===== config.mk =====
export PLATFORM = ihp-sg13g2
export DESIGN_NAME = hazard_ctrl_flat
export DESIGN_NICKNAME = d
export VERILOG_FILES = /design/src/rtl/hazard_ctrl_if.sv /design/src/rtl/hazard_ctrl.sv /design/src/flat_wrapper.sv
export SDC_FILE = /design/constraint.sdc
export NUM_CORES = 1
export LEC_CHECK = 0
export ABC_AREA = 1
export CORE_UTILIZATION = 55
export DETAILED_ROUTE_END_ITERATION = 6
export DONT_BUFFER_PORTS = 1
export GPL_ROUTABILITY_DRIVEN = 0
export PLACE_DENSITY = 0.81
export SLEW_MARGIN = 30
export SYNTH_ARGS = -nofsm -noshare
export SYNTH_HDL_FRONTEND = slang
export SYNTH_SLANG_ARGS = --single-unit

===== constraint.sdc =====
create_clock -name clk -period 2.22 [get_ports clk]
set_input_delay 0.333 -clock clk [delete_from_list [all_inputs] [get_ports clk]]
set_output_delay 0.333 -clock clk [all_outputs]
set_load 0.02 [all_outputs]

===== src/rtl/hazard_ctrl_if.sv =====
// ----------------------------------------------------------------------------
// hazard_ctrl_if
// Pipeline-control bundle between the ID stage and the hazard controller.
//   id_valid        : ID holds a real instruction           (ID side -> ctrl)
//   id_instr[31:0]  : instruction currently in ID           (ID side -> ctrl)
//   ex_branch_taken : BEQ in EX resolved taken this cycle   (EX side -> ctrl)
//   pc_hold         : PC keeps its value                    (ctrl -> front end)
//   ifid_hold       : IF/ID register keeps its value        (ctrl -> front end)
//   ifid_flush      : IF/ID register loads NOP              (ctrl -> front end)
//   idex_bubble     : ID/EX register loads NOP              (ctrl -> front end)
// Modports: master = pipeline side, slave = hazard controller.
// ----------------------------------------------------------------------------
interface hazard_ctrl_if;
    logic        id_valid;
    logic [31:0] id_instr;
    logic        ex_branch_taken;
    logic        pc_hold;
    logic        ifid_hold;
    logic        ifid_flush;
    logic        idex_bubble;

    modport master (
        output id_valid,
        output id_instr,
        output ex_branch_taken,
        input  pc_hold,
        input  ifid_hold,
        input  ifid_flush,
        input  idex_bubble
    );

    modport slave (
        input  id_valid,
        input  id_instr,
        input  ex_branch_taken,
        output pc_hold,
        output ifid_hold,
        output ifid_flush,
        output idex_bubble
    );
endinterface


===== src/rtl/hazard_ctrl.sv =====
// ----------------------------------------------------------------------------
// hazard_ctrl
// Interlock controller for the ID->EX->MEM->WB pipeline. A three-entry
// scoreboard holds the destination registers still in flight; an ID
// instruction reading one of them stalls the front end. Taken branches and
// jumps flush wrong-path instructions. Saturating stall/flush counters and a
// sticky deadlock flag give visibility into pipeline behaviour.
// Ports:
//   clk        : rising-edge clock
//   rst_n      : asynchronous active-low reset
//   pipe       : pipeline-control bundle (hazard_ctrl_if.slave)
//   stall_cnt  : saturating count of stall cycles
//   flush_cnt  : saturating count of cycles with ifid_flush asserted
//   deadlock   : sticky, set by a 4th consecutive stall cycle
// ----------------------------------------------------------------------------
module hazard_ctrl #(
    parameter int CNT_W = 16
) (
    input  logic             clk,
    input  logic             rst_n,
    hazard_ctrl_if.slave     pipe,
    output logic [CNT_W-1:0] stall_cnt,
    output logic [CNT_W-1:0] flush_cnt,
    output logic             deadlock
);

    // Shared opcode encodings; anything else decodes as an ALU op.
    localparam logic [5:0] OP_SDW  = 6'h2B;
    localparam logic [5:0] OP_BEQ  = 6'h04;
    localparam logic [5:0] OP_LDW  = 6'h23;
    localparam logic [5:0] OP_JUMP = 6'h02;

    localparam logic [CNT_W-1:0] CNT_MAX = {CNT_W{1'b1}};
    localparam logic [CNT_W-1:0] CNT_ONE = {{(CNT_W-1){1'b0}}, 1'b1};

    typedef enum logic [0:0] {
        ST_RUN   = 1'b0,
        ST_STALL = 1'b1
    } state_t;

    state_t      state_r;
    state_t      state_nxt_s;
    logic [1:0]  consec_r;

    logic [4:0]  sb_ex_r;
    logic [4:0]  sb_mem_r;
    logic [4:0]  sb_wb_r;

    logic [5:0]  opcode_s;
    logic [4:0]  src_a_s;
    logic [4:0]  src_b_s;
    logic [4:0]  dest_s;
    logic        use_a_s;
    logic        use_b_s;
    logic        hazard_s;
    logic        stall_s;
    logic        jump_id_s;
    logic        bubble_s;
    logic        flush_s;

    // A source hazards when it is used, nonzero, and matches an in-flight
    // destination. Since src is nonzero, a match implies a nonzero entry.
    function automatic logic src_pending(
        input logic       used,
        input logic [4:0] src,
        input logic [4:0] e0,
        input logic [4:0] e1,
        input logic [4:0] e2
    );
        return used && (src != 5'd0) &&
               ((src == e0) || (src == e1) || (src == e2));
    endfunction

    // Operand decode: which fields are sources and which is the destination.
    always_comb begin
        opcode_s = pipe.id_instr[31:26];
        src_a_s  = pipe.id_instr[20:16];
        use_a_s  = (opcode_s != OP_JUMP);
        src_b_s  = 5'd0;
        use_b_s  = 1'b0;
        dest_s   = 5'd0;
        case (opcode_s)
            OP_SDW, OP_BEQ: begin
                src_b_s = pipe.id_instr[25:21];
                use_b_s = 1'b1;
                dest_s  = 5'd0;
            end
            OP_LDW: begin
                src_b_s = 5'd0;
                use_b_s = 1'b0;
                dest_s  = pipe.id_instr[25:21];
            end
            OP_JUMP: begin
                src_b_s = 5'd0;
                use_b_s = 1'b0;
                dest_s  = 5'd0;
            end
            default: begin
                src_b_s = pipe.id_instr[15:11];
                use_b_s = 1'b1;
                dest_s  = pipe.id_instr[25:21];
            end
        endcase
    end

    // Hazard detection and pipeline-control outputs. A taken branch kills the
    // ID instruction, so it overrides the stall; flush therefore never
    // coincides with hold.
    always_comb begin
        hazard_s  = pipe.id_valid &&
                    (src_pending(use_a_s, src_a_s, sb_ex_r, sb_mem_r, sb_wb_r) ||
                     src_pending(use_b_s, src_b_s, sb_ex_r, sb_mem_r, sb_wb_r));
        stall_s   = hazard_s && !pipe.ex_branch_taken;
        jump_id_s = pipe.id_valid && (opcode_s == OP_JUMP) && !stall_s;
        bubble_s  = stall_s || pipe.ex_branch_taken;
        flush_s   = pipe.ex_branch_taken || jump_id_s;

        pipe.pc_hold     = stall_s;
        pipe.ifid_hold   = stall_s;
        pipe.idex_bubble = bubble_s;
        pipe.ifid_flush  = flush_s;
    end

    // Scoreboard shift; EX entry takes the new destination unless bubbled.
    always_ff @(posedge clk or negedge rst_n) begin
        if (!rst_n) begin
            sb_ex_r  <= 5'd0;
            sb_mem_r <= 5'd0;
            sb_wb_r  <= 5'd0;
        end else begin
            sb_wb_r  <= sb_mem_r;
            sb_mem_r <= sb_ex_r;
            sb_ex_r  <= (bubble_s || !pipe.id_valid) ? 5'd0 : dest_s;
        end
    end

    // FSM state register.
    always_ff @(posedge clk or negedge rst_n) begin
        if (!rst_n) begin
            state_r <= ST_RUN;
        end else begin
            state_r <= state_nxt_s;
        end
    end

    // FSM next state: STALL tracks whether the front end is currently held.
    always_comb begin
        state_nxt_s = state_r;
        case (state_r)
            ST_RUN: begin
                if (stall_s) begin
                    state_nxt_s = ST_STALL;
                end else begin
                    state_nxt_s = ST_RUN;
                end
            end
            ST_STALL: begin
                if (stall_s) begin
                    state_nxt_s = ST_STALL;
                end else begin
                    state_nxt_s = ST_RUN;
                end
            end
            default: begin
                state_nxt_s = ST_RUN;
            end
        endcase
    end

    // Consecutive-stall tracking and sticky deadlock. The first stall cycle
    // is spent in RUN, so consec_r==2 in STALL with stall still asserted is
    // the 4th consecutive stall cycle; legal code never gets there.
    always_ff @(posedge clk or negedge rst_n) begin
        if (!rst_n) begin
            consec_r <= 2'd0;
            deadlock <= 1'b0;
        end else begin
            case (state_r)
                ST_RUN: begin
                    consec_r <= 2'd0;
                end
                ST_STALL: begin
                    if (consec_r != 2'd3) begin
                        consec_r <= consec_r + 2'd1;
                    end else begin
                        consec_r <= consec_r;
                    end
                end
                default: begin
                    consec_r <= 2'd0;
                end
            endcase
            if ((state_r == ST_STALL) && stall_s && (consec_r >= 2'd2)) begin
                deadlock <= 1'b1;
            end else begin
                deadlock <= deadlock;
            end
        end
    end

    // Saturating performance counters.
    always_ff @(posedge clk or negedge rst_n) begin
        if (!rst_n) begin
            stall_cnt <= {CNT_W{1'b0}};
            flush_cnt <= {CNT_W{1'b0}};
        end else begin
            if (stall_s && (stall_cnt != CNT_MAX)) begin
                stall_cnt <= stall_cnt + CNT_ONE;
            end else begin
                stall_cnt <= stall_cnt;
            end
            if (flush_s && (flush_cnt != CNT_MAX)) begin
                flush_cnt <= flush_cnt + CNT_ONE;
            end else begin
                flush_cnt <= flush_cnt;
            end
        end
    end

endmodule


===== src/flat_wrapper.sv =====
// flat-port wrapper written by rule: the top's interface ports become plain ports
module hazard_ctrl_flat 
#(
    parameter int CNT_W = 16
)
  (clk, rst_n, stall_cnt, flush_cnt, deadlock, pipe_id_valid, pipe_id_instr, pipe_ex_branch_taken, pipe_pc_hold, pipe_ifid_hold, pipe_ifid_flush, pipe_idex_bubble);
  hazard_ctrl_if pipe_i ();
  input  logic clk;
  input  logic rst_n;
  output logic [CNT_W-1:0] stall_cnt;
  output logic [CNT_W-1:0] flush_cnt;
  output logic deadlock;
  input wire logic [$bits(pipe_i.id_valid)-1:0] pipe_id_valid;
  input wire logic [$bits(pipe_i.id_instr)-1:0] pipe_id_instr;
  input wire logic [$bits(pipe_i.ex_branch_taken)-1:0] pipe_ex_branch_taken;
  output wire logic [$bits(pipe_i.pc_hold)-1:0] pipe_pc_hold;
  output wire logic [$bits(pipe_i.ifid_hold)-1:0] pipe_ifid_hold;
  output wire logic [$bits(pipe_i.ifid_flush)-1:0] pipe_ifid_flush;
  output wire logic [$bits(pipe_i.idex_bubble)-1:0] pipe_idex_bubble;
  assign pipe_i.id_valid = pipe_id_valid;
  assign pipe_i.id_instr = pipe_id_instr;
  assign pipe_i.ex_branch_taken = pipe_ex_branch_taken;
  assign pipe_pc_hold = pipe_i.pc_hold;
  assign pipe_ifid_hold = pipe_i.ifid_hold;
  assign pipe_ifid_flush = pipe_i.ifid_flush;
  assign pipe_idex_bubble = pipe_i.idex_bubble;
  hazard_ctrl #(.CNT_W(CNT_W)) u_core (.clk(clk), .rst_n(rst_n), .pipe(pipe_i), .stall_cnt(stall_cnt), .flush_cnt(flush_cnt), .deadlock(deadlock));
endmodule

=== Word-level counts from Yosys, hierarchy flattened ===
Cells that the tools add are included.

* Flip-flop bits (word level): 51
* Input bits: 36
* Word-level logic and storage cells: 63

* $add $sub $neg: 3
* Order comparisons: 1
* Equality and inequality tests: 15
* Mux-type cells: 7
* Bitwise gates (word level): 1
* Reductions and logical operators: 28

{| class="wikitable"
|+ Operator list
! operator !! number
|-
| $add A16 B1 Y16 const B || 2
|-
| $ne A16 B16 Y1 const B || 2
|-
| $eq A5 B5 Y1 || 6
|-
| $eq A6 B6 Y1 const B || 2
|-
| $logic_and A1 B1 Y1 || 12
|-
| $mux W5 || 2
|-
| $pmux W5 S2 || 1
|-
| $reduce_bool A5 Y1 || 2
|-
| $logic_or A1 B1 Y1 || 8
|-
| $eq A6 B2 Y1 const B || 1
|-
| $eq A6 B3 Y1 const B || 1
|-
| $ne A6 B2 Y1 const B || 1
|-
| $ne A2 B2 Y1 const B || 2
|-
| $pmux W2 S2 || 1
|-
| $reduce_or A2 Y1 || 2
|-
| $logic_not A1 Y1 || 3
|-
| $reduce_or A3 Y1 || 1
|-
| $add A2 B1 Y2 const B || 1
|-
| $ge A2 B2 Y1 const B || 1
|-
| $mux W1 || 2
|-
| $mux W2 || 1
|-
| $not A1 Y1 || 1
|}

=== Logic depth before layout (Yosys ltp) ===
Gate-level depths: netlist of run 1.

* Depth after elaboration: 14
* Mapped depth: 20

=== Least setup slack after synthesis of run 1 ===
Ideal clock, no wire load.

* Path type: input to output
* From: input port pipe_id_instr[30]
* To: output port pipe_pc_hold
* Data arrival time: 1628 ps
* Required time: 1887 ps
* Path slack: 259 ps
* Cell stages on the path: 16
* Buffers on the path: 1
* Path through: nor2_1 -> nand2b_1 -> nor2_1 -> nor2_2 -> inv_2 -> nand2_1 -> nand2_1 -> xnor2_1 -> nand2_1 -> nor2b_1 -> nand2_1 -> nand3_1 -> nand2_2 -> a21oi_2 -> and2_1 -> buf_1

* Longest elaborated chain between the ends: 10
* Elaborated cells on any way between the ends: 22
* Those cells by class: eq/ne: 8; mux: 2; reduce/logical: 12

{| class="wikitable"
|+ Ends and longest elaborated chain
! what !! line !! text
|-
| start: declaration || flat_wrapper.sv:14 || <nowiki>input wire logic [$bits(pipe_i.id_instr)-1:0] pipe_id_instr;</nowiki>
|-
| $eq A6 B6 Y1 (tied with other cells) || hazard_ctrl.sv:82 || <nowiki>case (opcode_s)</nowiki>
|-
| $reduce_or A2 Y1, on equally long branches || n/a ||
|-
| $pmux W5 S2 || hazard_ctrl.sv:82 ||
|-
| $eq A5 B5 Y1 || hazard_ctrl.sv:71 || <nowiki>((src == e0) || (src == e1) || (src == e2));</nowiki>
|-
| $logic_or A1 B1 Y1 (2 in series) || hazard_ctrl.sv:71 ||
|-
| $logic_and A1 B1 Y1 || hazard_ctrl.sv:70 || <nowiki>return used && (src != 5'd0) &&</nowiki>
|-
| $logic_or A1 B1 Y1 (*) || hazard_ctrl.sv:111 || <nowiki>(src_pending(use_a_s, src_a_s, sb_ex_r, sb_mem_r, sb_wb_r) ||</nowiki>
|-
| $logic_and A1 B1 Y1 (*) || hazard_ctrl.sv:110 || <nowiki>hazard_s = pipe.id_valid &&</nowiki>
|-
| $logic_and A1 B1 Y1 (*) || hazard_ctrl.sv:113 || <nowiki>stall_s = hazard_s && !pipe.ex_branch_taken;</nowiki>
|-
| end: declaration || flat_wrapper.sv:16 || <nowiki>output wire logic [$bits(pipe_i.pc_hold)-1:0] pipe_pc_hold;</nowiki>
|}

Every way passes the cells marked *; elsewhere a longest branch is shown, timed or not.

=== Final worst setup path of run 1 ===
* From: input port pipe_id_instr[30]
* To: output port pipe_ifid_hold

* Longest elaborated chain between the ends: 10
* Elaborated cells on any way between the ends: 22
* Those cells by class: eq/ne: 8; mux: 2; reduce/logical: 12

{| class="wikitable"
|+ Ends and longest elaborated chain
! what !! line !! text
|-
| $eq A6 B6 Y1 (tied with other cells) || hazard_ctrl.sv:82 ||
|-
| $reduce_or A2 Y1, on equally long branches || n/a ||
|-
| $pmux W5 S2 || hazard_ctrl.sv:82 ||
|-
| $eq A5 B5 Y1 || hazard_ctrl.sv:71 ||
|-
| $logic_or A1 B1 Y1 (2 in series) || hazard_ctrl.sv:71 ||
|-
| $logic_and A1 B1 Y1 || hazard_ctrl.sv:70 ||
|-
| $logic_or A1 B1 Y1 (*) || hazard_ctrl.sv:111 ||
|-
| $logic_and A1 B1 Y1 (*) || hazard_ctrl.sv:110 ||
|-
| $logic_and A1 B1 Y1 (*) || hazard_ctrl.sv:113 ||
|-
| end: declaration || flat_wrapper.sv:17 || <nowiki>output wire logic [$bits(pipe_i.ifid_hold)-1:0] pipe_ifid_hold;</nowiki>
|}

Marks and branches as above.

==> flow_metrics.tcl, run 1 <==
set metrics [dict create \
    p_per_area_nw_per_um2 387 \
    first_global_vias 2299 \
    wl_mm 8.91 \
    antenna_cells 0 \
    yosys_warnings 1 \
    fin_worst_skew_ps 7.97 \
    criticalPathCategory "in -> out" \
    worstPathRequired_ps 1890 \
    startpoint "pipe_id_instr[30]" \
    cts-root-buf "buf_4" \
    crit_path_max_fanout 6 \
    path_cells "nor2_1 -> nand2b_1 -> nor2_1 -> nor2_2 -> inv_2 -> nand2_1 -> nand2_1 -> xnor2_1 -> nand2_1 -> nor2b_1 -> nand2_1 -> nand3_1 -> nand2_2 -> a21oi_2 -> and2_2" \
    via_per_inst 6.25 \
    fin_tns_setup_ps 0 \
    drv_slew 0 \
    hold_class "in -> reg" \
    clk_latency_ps 230 \
    wl_metal2_mm 4.81 \
    multi_input_area_um2 2340 \
    grt_usage_pct 7.51 \
    seqCellArea_um2 2500 \
    cp_top_family "simple AND/OR/NAND/NOR gates" \
    dr_wl_metal4_um 448 \
    grt_pass1_wl_mm 14.4 \
    synth-main-ff-cell "dfrbpq_1" \
    slowest_delay_ps 210 \
    slowest_stage "and2_2" \
    drv_fanout 0 \
    cts_buffers 9 \
    nFillCells 483 \
    drt_iter0_drc 119 \
    yosysMostFrequentCell "nand2_1" \
    die-area_um2 17300 \
    yosys.area.top_type "dfrbpq_1" \
    whs_ps 182 \
    rsz0062_at_grt "no" \
    status "completed" \
    cts.htree.levels 3 \
    yosysUniqueCellTypes 28 \
    setup_viol 0 \
    syn_area_per_cell_um2 15.6 \
    numClockSinks 51 \
    critPathCaptureType "output pin" \
    startpoint_type "input port" \
    vias 2233 \
    rrSetupSlack_ps 240 \
    cts_hold_buf 0 \
    synth_cells 330 \
    cts.path.max_buffers 2 \
    layout.nets 390 \
    port-buffer-count 0 \
    p_leak_nw 255 \
    min_period_ps 2030 \
    synth_nets 366 \
    reg2regPathDepth 19 \
    dr_wl_metal3_mm 3.65 \
    layout-drive-gt1-share_pct 12.9 \
    wl_per_cell_um 25.0 \
    area_growth_pct 4.45 \
    worstReg2RegEnd "u_core.stall_cnt[3]$_DFFE_PN0P_" \
    die_w_um 132 \
    initial_utilization_pct 56.7 \
    drtAntennaViolNets 0 \
    grt_max_degree 52 \
    arrival_ps 1700 \
    antenna_found_initial 0 \
    tightest_slew_ps 323 \
    gr-total-overflow 0 \
    hpwl_mm 6.96 \
    drc 0 \
    core_um2 9070 \
    finalCritPeriodShare_pct 91.5 \
    io_pins 73 \
    ir_drop_mv 4.38 \
    yosysSeqAreaShare_pct 48.6 \
    synth.ff_latch_count 51 \
    tapCellCount 0 \
    synth_area_leaders "dfrbpq_1, nand2_1, xnor2_1" \
    syn_area_um2 5140 \
    hold_violations 0 \
    num_rows 25 \
    fmax_mhz 493 \
    synth_common_cells "nand2_1, dfrbpq_1, inv_1" \
    synth.top_cell.area_share_pct 48.6 \
    setup.worst_path.end "pipe_ifid_hold" \
    crit_path_frequent_cell "nand2_1" \
    cp_num_cells 15 \
    rr_startpoint "u_core.stall_cnt[1]$_DFFE_PN0P_" \
    maxCapViolCount 0 \
    path_buf_inv 1 \
    maxSlewHeadroom_pct 87.1 \
    clk_pin_slew_ps 50 \
    die_h_um 132 \
    drt-pass1-iter-count 4 \
    cts_tree "done" \
]
sequential cells by signal, summed over array words and instances, names as in the netlist:
| name | count |
|---|---|
| u_core.deadlock | 1 |
| u_core.consec_r | 2 |
| u_core.flush_cnt | 16 |
| u_core.sb_wb_r | 5 |
| u_core.stall_cnt | 16 |
| u_core.sb_mem_r | 5 |
| u_core.state_r | 1 |
| u_core.sb_ex_r | 5 |
area by class of cell:
cell class / instances / share of cell area (%)
clock inverters: 5 / 0.507
multi-input cells: 232 / 43.6
inverters: 39 / 3.99
clock buffers: 9 / 2.43
repair buffers: 21 / 2.87
flip-flops and latches: 51 / 46.6
cells in the final DEF, fill, tap and decap left out:
cell | synthesis | layout
nand2_1 | 61 | 60
dfrbpq_1 | 51 | 50
inv_1 | 38 | 43
nand4_1 | 26 | 26
xnor2_1 | 26 | 26
nand2_2 | 20 | 21
buf_1 | 4 | 20
nand3_1 | 15 | 15
nor2_1 | 15 | 15
xor2_1 | 14 | 14
a21oi_1 | 10 | 10
buf_4 | 2 | 9
nor2b_1 | 8 | 8
nand2b_1 | 7 | 7
nor2b_2 | 7 | 7
nor3_1 | 6 | 6
nor2_2 | 3 | 3
a221oi_1 | 3 | 3
a22oi_1 | 3 | 3
o21ai_1 | 2 | 2
nand3b_1 | 1 | 1
nor3_2 | 1 | 1
inv_2 | 1 | 1
nor4_1 | 1 | 1
a21oi_2 | 1 | 1
and2_2 | 0 | 1
and2_1 | 2 | 1
buf_2 | 1 | 1
dfrbpq_2 | 0 | 1
power by group:
| group | switching, mW | internal, mW |
|---|---|---|
| Sequential | 0.0952 | 1.37 |
| Clock | 0.204 | 0.156 |
| Combinational | 0.140 | 0.110 |
timing repair:
item,in CTS,in global routing
setup endpoints to repair,0,15
setup buffers,0,4
gates resized for setup,0,4
endpoints found under the hold margin,0,0
cell families after synthesis:
kind of cell	count (synthesis)	synth area share, %
flops	51	48.6
simple gates	173	30.3
xor+xnor	40	11.3
compound gates	19	3.88
buf+inv	47	5.93
stage by stage:
step / instances / utilization, % / area, um^2 / power, mW / worst slack (ps)
after floorplan: 330 / - / 5140 / 1.67 / 259
after global placement: 340 / 57.1 / 5180 / 1.73 / 158
after detailed placement: 340 / 57.1 / 5180 / 1.74 / 107
after CTS: 354 / 58.9 / 5340 / 2.09 / 103
after global routing: 357 / 59.2 / 5370 / 2.17 / 2.62
final: 357 / 59.2 / 5370 / 2.08 / 190
per-layer routing:
| layer | vias up | share of wire [%] | global-route usage [%] |
|---|---|---|---|
| Metal5 | - | 0 | 0 |
| Metal4 | 0 | 5.0 | 0.816 |
| Metal3 | 67 | 41 | 10.7 |
| Metal2 | 1008 | 54 | 19.9 |
| Metal1 | 1158 | - | - |
how the worst min path moves through the flow:
stage                                       startpoint                           end  slack [ps]  cells after the start
after floorplan            u_core.sb_ex_r[0]$_DFF_PN0_  u_core.sb_mem_r[0]$_DFF_PN0_         200                      0
after global placement    u_core.sb_mem_r[0]$_DFF_PN0_   u_core.sb_wb_r[0]$_DFF_PN0_         210                      0
after CTS                            pipe_id_instr[21]   u_core.sb_ex_r[0]$_DFF_PN0_         170                      2
final                                pipe_id_instr[24]   u_core.sb_ex_r[3]$_DFF_PN0_         180                      2
after detailed placement  u_core.sb_mem_r[0]$_DFF_PN0_   u_core.sb_wb_r[0]$_DFF_PN0_         220                      0
after global routing                 pipe_id_instr[24]   u_core.sb_ex_r[3]$_DFF_PN0_         150                      2
Note: power is estimated with default switching activity, not from simulation.
==> inputs of run 2 (changes only) <==
ABC_AREA = not set   (was 1)
==> run 2 against run 1 <==
Net effect:
- power down 0.94%
- via count decreased by 15%
- sequential share of layout area is 2.3 points higher
- sequential power increased by 5%
- hold slack improved by 4.9 ps
- synthesized area down 6.5%
- die area down 4.8%
- critical path depth fell by 4
- core utilization increased by 1.4 points
- critical path type unchanged
- critical endpoint unchanged
- largest cell class unchanged
- highest routed layer unchanged
==> flow_metrics.tcl, run 2 <==
set metrics [dict create \
    yosysUniqueCellTypes 28 \
    die_w_um 129 \
    cts.htree.levels 3 \
    wl_per_cell_um 27.8 \
    yosysSeqAreaShare_pct 51.9 \
    drc 0 \
    synth.ff_latch_count 51 \
    fin_worst_skew_ps 7.52 \
    setup.worst_path.end "pipe_ifid_hold" \
    synth.top_cell.area_share_pct 51.9 \
    worstPathRequired_ps 1890 \
    critPathCaptureType "output pin" \
    yosysMostFrequentCell "dfrbpq_1" \
    worstReg2RegEnd "u_core.stall_cnt[4]$_DFFE_PN0P_" \
    cts.path.max_buffers 2 \
    drv_slew 0 \
    num_rows 24 \
    yosys.area.top_type "dfrbpq_1" \
    gr-total-overflow 0 \
    drtAntennaViolNets 0 \
    finalCritPeriodShare_pct 94.1 \
    p_per_area_nw_per_um2 402 \
    clk_pin_slew_ps 50 \
    dpl-instance-area_um2 4870 \
    synth_nets 302 \
    cts_tree "done" \
    antenna_found_initial 0 \
    core_um2 8450 \
    fin_tns_setup_ps 0 \
    arrival_ps 1760 \
    fmax_mhz 479 \
    layout.nets 328 \
    io_pins 73 \
    synth-main-ff-cell "dfrbpq_1" \
    grt_max_degree 52 \
    die-area_um2 16500 \
    yosys_warnings 1 \
    cts_hold_buf 0 \
    top_regs "u_core.flush_cnt (16), u_core.stall_cnt (16)" \
    synth_cells 266 \
    final_area_um2 5120 \
    place_inst 272 \
    ir_drop_mv 3.21 \
    hpwl_mm 6.39 \
    maxCapViolCount 0 \
    clk_latency_ps 240 \
    via_per_inst 6.40 \
    min_period_ps 2090 \
    layout_setup_ws_ps 131 \
    vias 1888 \
    layout_common_cells "dfrbpq_1, xor2_1, inv_1" \
    startpoint_type "input port" \
    antenna_cells 0 \
    area_growth_pct 6.41 \
    post-route-util_pct 60.6 \
    p_leak_nw 236 \
    tightest_slew_ps 271 \
    rrSetupSlack_ps 390 \
    layout_commonest_cell "dfrbpq_1" \
    synth_area_leaders "dfrbpq_1, xor2_1, xnor2_1" \
    drt-pass1-iter-count 4 \
    grt_usage_pct 7.15 \
    hold_class "in -> reg" \
    cts-root-buf "buf_4" \
    wl_mm 8.19 \
    drv_fanout 0 \
    status "completed" \
    die_h_um 129 \
    whs_ps 187 \
    numClockSinks 51 \
    layout-drive-gt1-share_pct 8.47 \
    first_global_vias 1855 \
    reg2regPathDepth 11 \
    syn_area_um2 4810 \
    syn_area_per_cell_um2 18.1 \
    maxSlewHeadroom_pct 89.2 \
    tapCellCount 0 \
    initial_utilization_pct 56.9 \
    setup_viol 0 \
    synth_common_cells "dfrbpq_1, xor2_1, xnor2_1" \
    hold_violations 0 \
    cts_buffers 9 \
    fin_cells 295 \
    criticalPathCategory "in -> out" \
    rr_startpoint "u_core.stall_cnt[0]$_DFFE_PN0P_" \
    port-buffer-count 0 \
    grt_pass1_wl_mm 12.9 \
    holdPathStages 1 \
    p_total_mw 2.06 \
    startpoint "pipe_id_instr[27]" \
    crit_path_max_fanout 4 \
    dpl_worst_slack_ps 67.0 \
    rsz0062_at_grt "no" \
    drt_iter0_drc 105 \
]
run 2: cell count changes after synthesis, sizes merged, moves of 6 or more:
| cell | previous run | this run |
|---|---|---|
| a21o | 0 | 8 |
| nor2b | 15 | 4 |
| or3 | 0 | 7 |
| a22oi | 3 | 9 |
| nor3 | 7 | 13 |
| a21oi | 11 | 4 |
| and3 | 0 | 7 |
| inv | 39 | 18 |
| nand2 | 81 | 13 |
| xor2 | 14 | 27 |
| buf | 8 | 1 |
| nand4 | 26 | 5 |
| o21ai | 2 | 8 |
run 2: worst min path at each step:
stage,start,end
after floorplan,u_core.sb_ex_r[1]$_DFF_PN0_,u_core.sb_mem_r[1]$_DFF_PN0_
after global placement,u_core.sb_ex_r[1]$_DFF_PN0_,u_core.sb_mem_r[1]$_DFF_PN0_
after detailed placement,u_core.sb_ex_r[1]$_DFF_PN0_,u_core.sb_mem_r[1]$_DFF_PN0_
after CTS,pipe_id_instr[25],u_core.sb_ex_r[4]$_DFF_PN0_
after global routing,pipe_id_instr[25],u_core.sb_ex_r[4]$_DFF_PN0_
final,pipe_id_instr[25],u_core.sb_ex_r[4]$_DFF_PN0_
run 2: cells by family (layout without fill, tap and decap cells):
family | Yosys count | in the layout | share of synthesized area [%]
flops | 51 | 51 | 51.9
compound gates | 32 | 32 | 7.31
xor+xnor | 49 | 49 | 14.8
buf+inv | 19 | 48 | 2.19
mux | 4 | 4 | 1.51
simple gates | 111 | 111 | 22.3
run 2: critical path: stages:
cell and delay, ps:
nor2b_1 140, o21ai_1 90, a21o_1 170, a22oi_1 230, buf_1 140, xor2_1 100
nand4_1 160, nand3_1 100, a21oi_2 100, nor2_2 100, buf_8 100
run 2: where the power goes:
part | total, mW | internal (mW) | switching, mW
logic | 0.164 | 0.0904 | 0.0739
clock network | 0.358 | 0.156 | 0.202
registers | 1.54 | 1.39 | 0.148
total | 2.06 | 1.64 | 0.423
run 2: what timing repair did:
| item | CTS | global route |
|---|---|---|
| gates resized for setup | 0 | 3 |
| endpoints found under the hold margin | 0 | 0 |
| setup buffers | 0 | 9 |
| setup endpoints to repair | 0 | 3 |
run 2: area by class of cell:
class	count	area, um^2
clock buffers	9	131
clock inverters	5	27.2
fillers	413	3330
inverters	18	98.0
multi-input cells	196	2220
flip-flops and latches	51	2500
repair buffers	16	143
run 2: metal layers:
| layer | part of all wire [%] | wire length (um) | up-vias | GRT usage, % |
|---|---|---|---|---|
| Metal1 | - | - | 1007 | - |
| Metal2 | 58 | 4720 | 845 | 19.5 |
| Metal3 | 40 | 3300 | 36 | 10.2 |
| Metal4 | 2.0 | 165 | 0 | 0.0289 |
| Metal5 | 0 | 0 | - | 0 |
==> inputs of run 3 (changes only) <==
CORE_UTILIZATION = 40   (was 55)
HOLD_SLACK_MARGIN = 0.15   (was not set)
PLACE_DENSITY = 0.64   (was 0.81)
==> run 3 against run 2 <==
Net effect:
- via count up 0.90%
- clock skew down 3.5 ps
- fmax about the same
- first-iteration DRC count up 13%
- power down 0.12%
==> flow_metrics.tcl, run 3 (synthesis results as in run 2) <==
set metrics [dict create \
    grt_max_degree 52 \
    cts.htree.levels 3 \
    layout_commonest_cell "dfrbpq_1" \
    setup_viol 0 \
    multi_input_area_um2 2220 \
    fin_worst_skew_ps 3.98 \
    drt-pass1-iter-count 4 \
    final_area_um2 5080 \
    wl_mm 8.38 \
    seqCellArea_um2 2500 \
    die_w_um 145 \
    crit_path_max_fanout 4 \
    p_leak_nw 425 \
    fmax_mhz 479 \
    cts.path.max_buffers 2 \
    status "completed" \
    grt_usage_pct 5.62 \
    finalCritPeriodShare_pct 94.1 \
    core_um2 11500 \
    vias 1905 \
    worstPathRequired_ps 1890 \
    port-buffer-count 0 \
    layout.nets 324 \
    tapCellCount 0 \
    die_h_um 145 \
    drc 0 \
    dpl-instance-area_um2 4870 \
    fin_tns_setup_ps 0 \
    clk_pin_slew_ps 50 \
    cts_buffers 9 \
    arrival_ps 1760 \
    cts_hold_buf 0 \
    reg2regPathDepth 11 \
    maxSlewHeadroom_pct 86.0 \
    hold_violations 0 \
    cts-root-buf "buf_4" \
    initial_utilization_pct 41.7 \
    layout_setup_ws_ps 130 \
    tightest_slew_ps 351 \
    min_period_ps 2090 \
    via_per_inst 6.55 \
    clk_latency_ps 240 \
    io_pins 73 \
    dpl_worst_slack_ps 28.8 \
    hold_class "in -> reg" \
    cts_tree "done" \
    layout_common_cells "dfrbpq_1, xor2_1, inv_1" \
    drv_slew 0 \
    antenna_found_initial 0 \
    wl_per_cell_um 28.8 \
    layout-drive-gt1-share_pct 8.59 \
    num_rows 28 \
    drv_fanout 0 \
    p_total_mw 2.06 \
    drt_iter0_drc 119 \
    startpoint_type "input port" \
    maxCapViolCount 0 \
    area_growth_pct 5.70 \
    grt_pass1_wl_mm 13.2 \
    hpwl_mm 6.38 \
    criticalPathCategory "in -> out" \
    p_per_area_nw_per_um2 405 \
    drtAntennaViolNets 0 \
    holdPathStages 1 \
    critPathCaptureType "output pin" \
    die-area_um2 20900 \
    top_regs "u_core.flush_cnt (16), u_core.stall_cnt (16)" \
    nFillCells 674 \
    ir_drop_mv 4.40 \
    first_global_vias 1940 \
    numClockSinks 51 \
    gr-total-overflow 0 \
    post-route-util_pct 44.1 \
    antenna_cells 0 \
]
==> run 3: cell types whose count changed in the layout (fill, tap and decap cells not counted) <==
| cell | previous run | this run |
|---|---|---|
| buf_1 | 12 | 8 |
| buf_2 | 2 | 3 |
| buf_4 | 10 | 9 |
==> run 3: final cells by class <==
class,count,area share (%)
Sequential cell,51,49.1
Clock inverter,5,0.535
Multi-Input combinational cell,196,43.7
Inverter,18,1.93
Clock buffer,9,2.57
Timing Repair Buffer,12,2.14
==> run 3: critical path, stage by stage <==
cell and delay (ps):
nor2b_1 130, o21ai_1 90, a21o_1 180, a22oi_1 240, xor2_1 170, nand4_1 180, nand3_1 130, a21oi_2 110
nand2b_1 120, nand2b_2 80
==> run 3: where the power goes <==
part           switching, mW  internal, mW  total (mW)
registers              0.147          1.39        1.54
clock network          0.200         0.156       0.357
logic                 0.0750        0.0887       0.164
==> run 3: per-layer routing <==
metal	track usage (%)	routed length (um)	vias to the layer above	share of wire, %
Metal2	14.1	4400	864	52
Metal3	8.67	3660	43	44
Metal1	-	-	998	-
Metal5	0	0	-	0
Metal4	0.415	320	0	3.8
==> run 3: timing repair <==
action,4_1_cts,5_1_grt
resized for setup,0,3
endpoints found under the hold margin,0,0
setup buffers,0,5
setup endpoints to repair,0,3
==> run 3: path summary, 6_finish.rpt <==
path | from | endpoint | slack, ps
max | pipe_id_instr[27] | pipe_idex_bubble | 130
max in group asynchronous | rst_n | u_core.stall_cnt[5]$_DFFE_PN0P_ | 1970
max reg2reg | u_core.stall_cnt[1]$_DFFE_PN0P_ | u_core.stall_cnt[6]$_DFFE_PN0P_ | 350
min in group asynchronous | rst_n | u_core.flush_cnt[5]$_DFFE_PN0P_ | 190
min | pipe_id_instr[23] | u_core.sb_ex_r[2]$_DFF_PN0_ | 180
min reg2reg | u_core.sb_ex_r[1]$_DFF_PN0_ | u_core.sb_mem_r[1]$_DFF_PN0_ | 230
==> run 3: metrics by stage <==
| step | cells | hold WS, ps |
|---|---|---|
| CTS | 286 | 171 |
| global placement | 272 | 218 |
| finish | 291 | 183 |
| detailed placement | 272 | 219 |
| floorplan | 266 | 210 |
| global route | 291 | 151 |
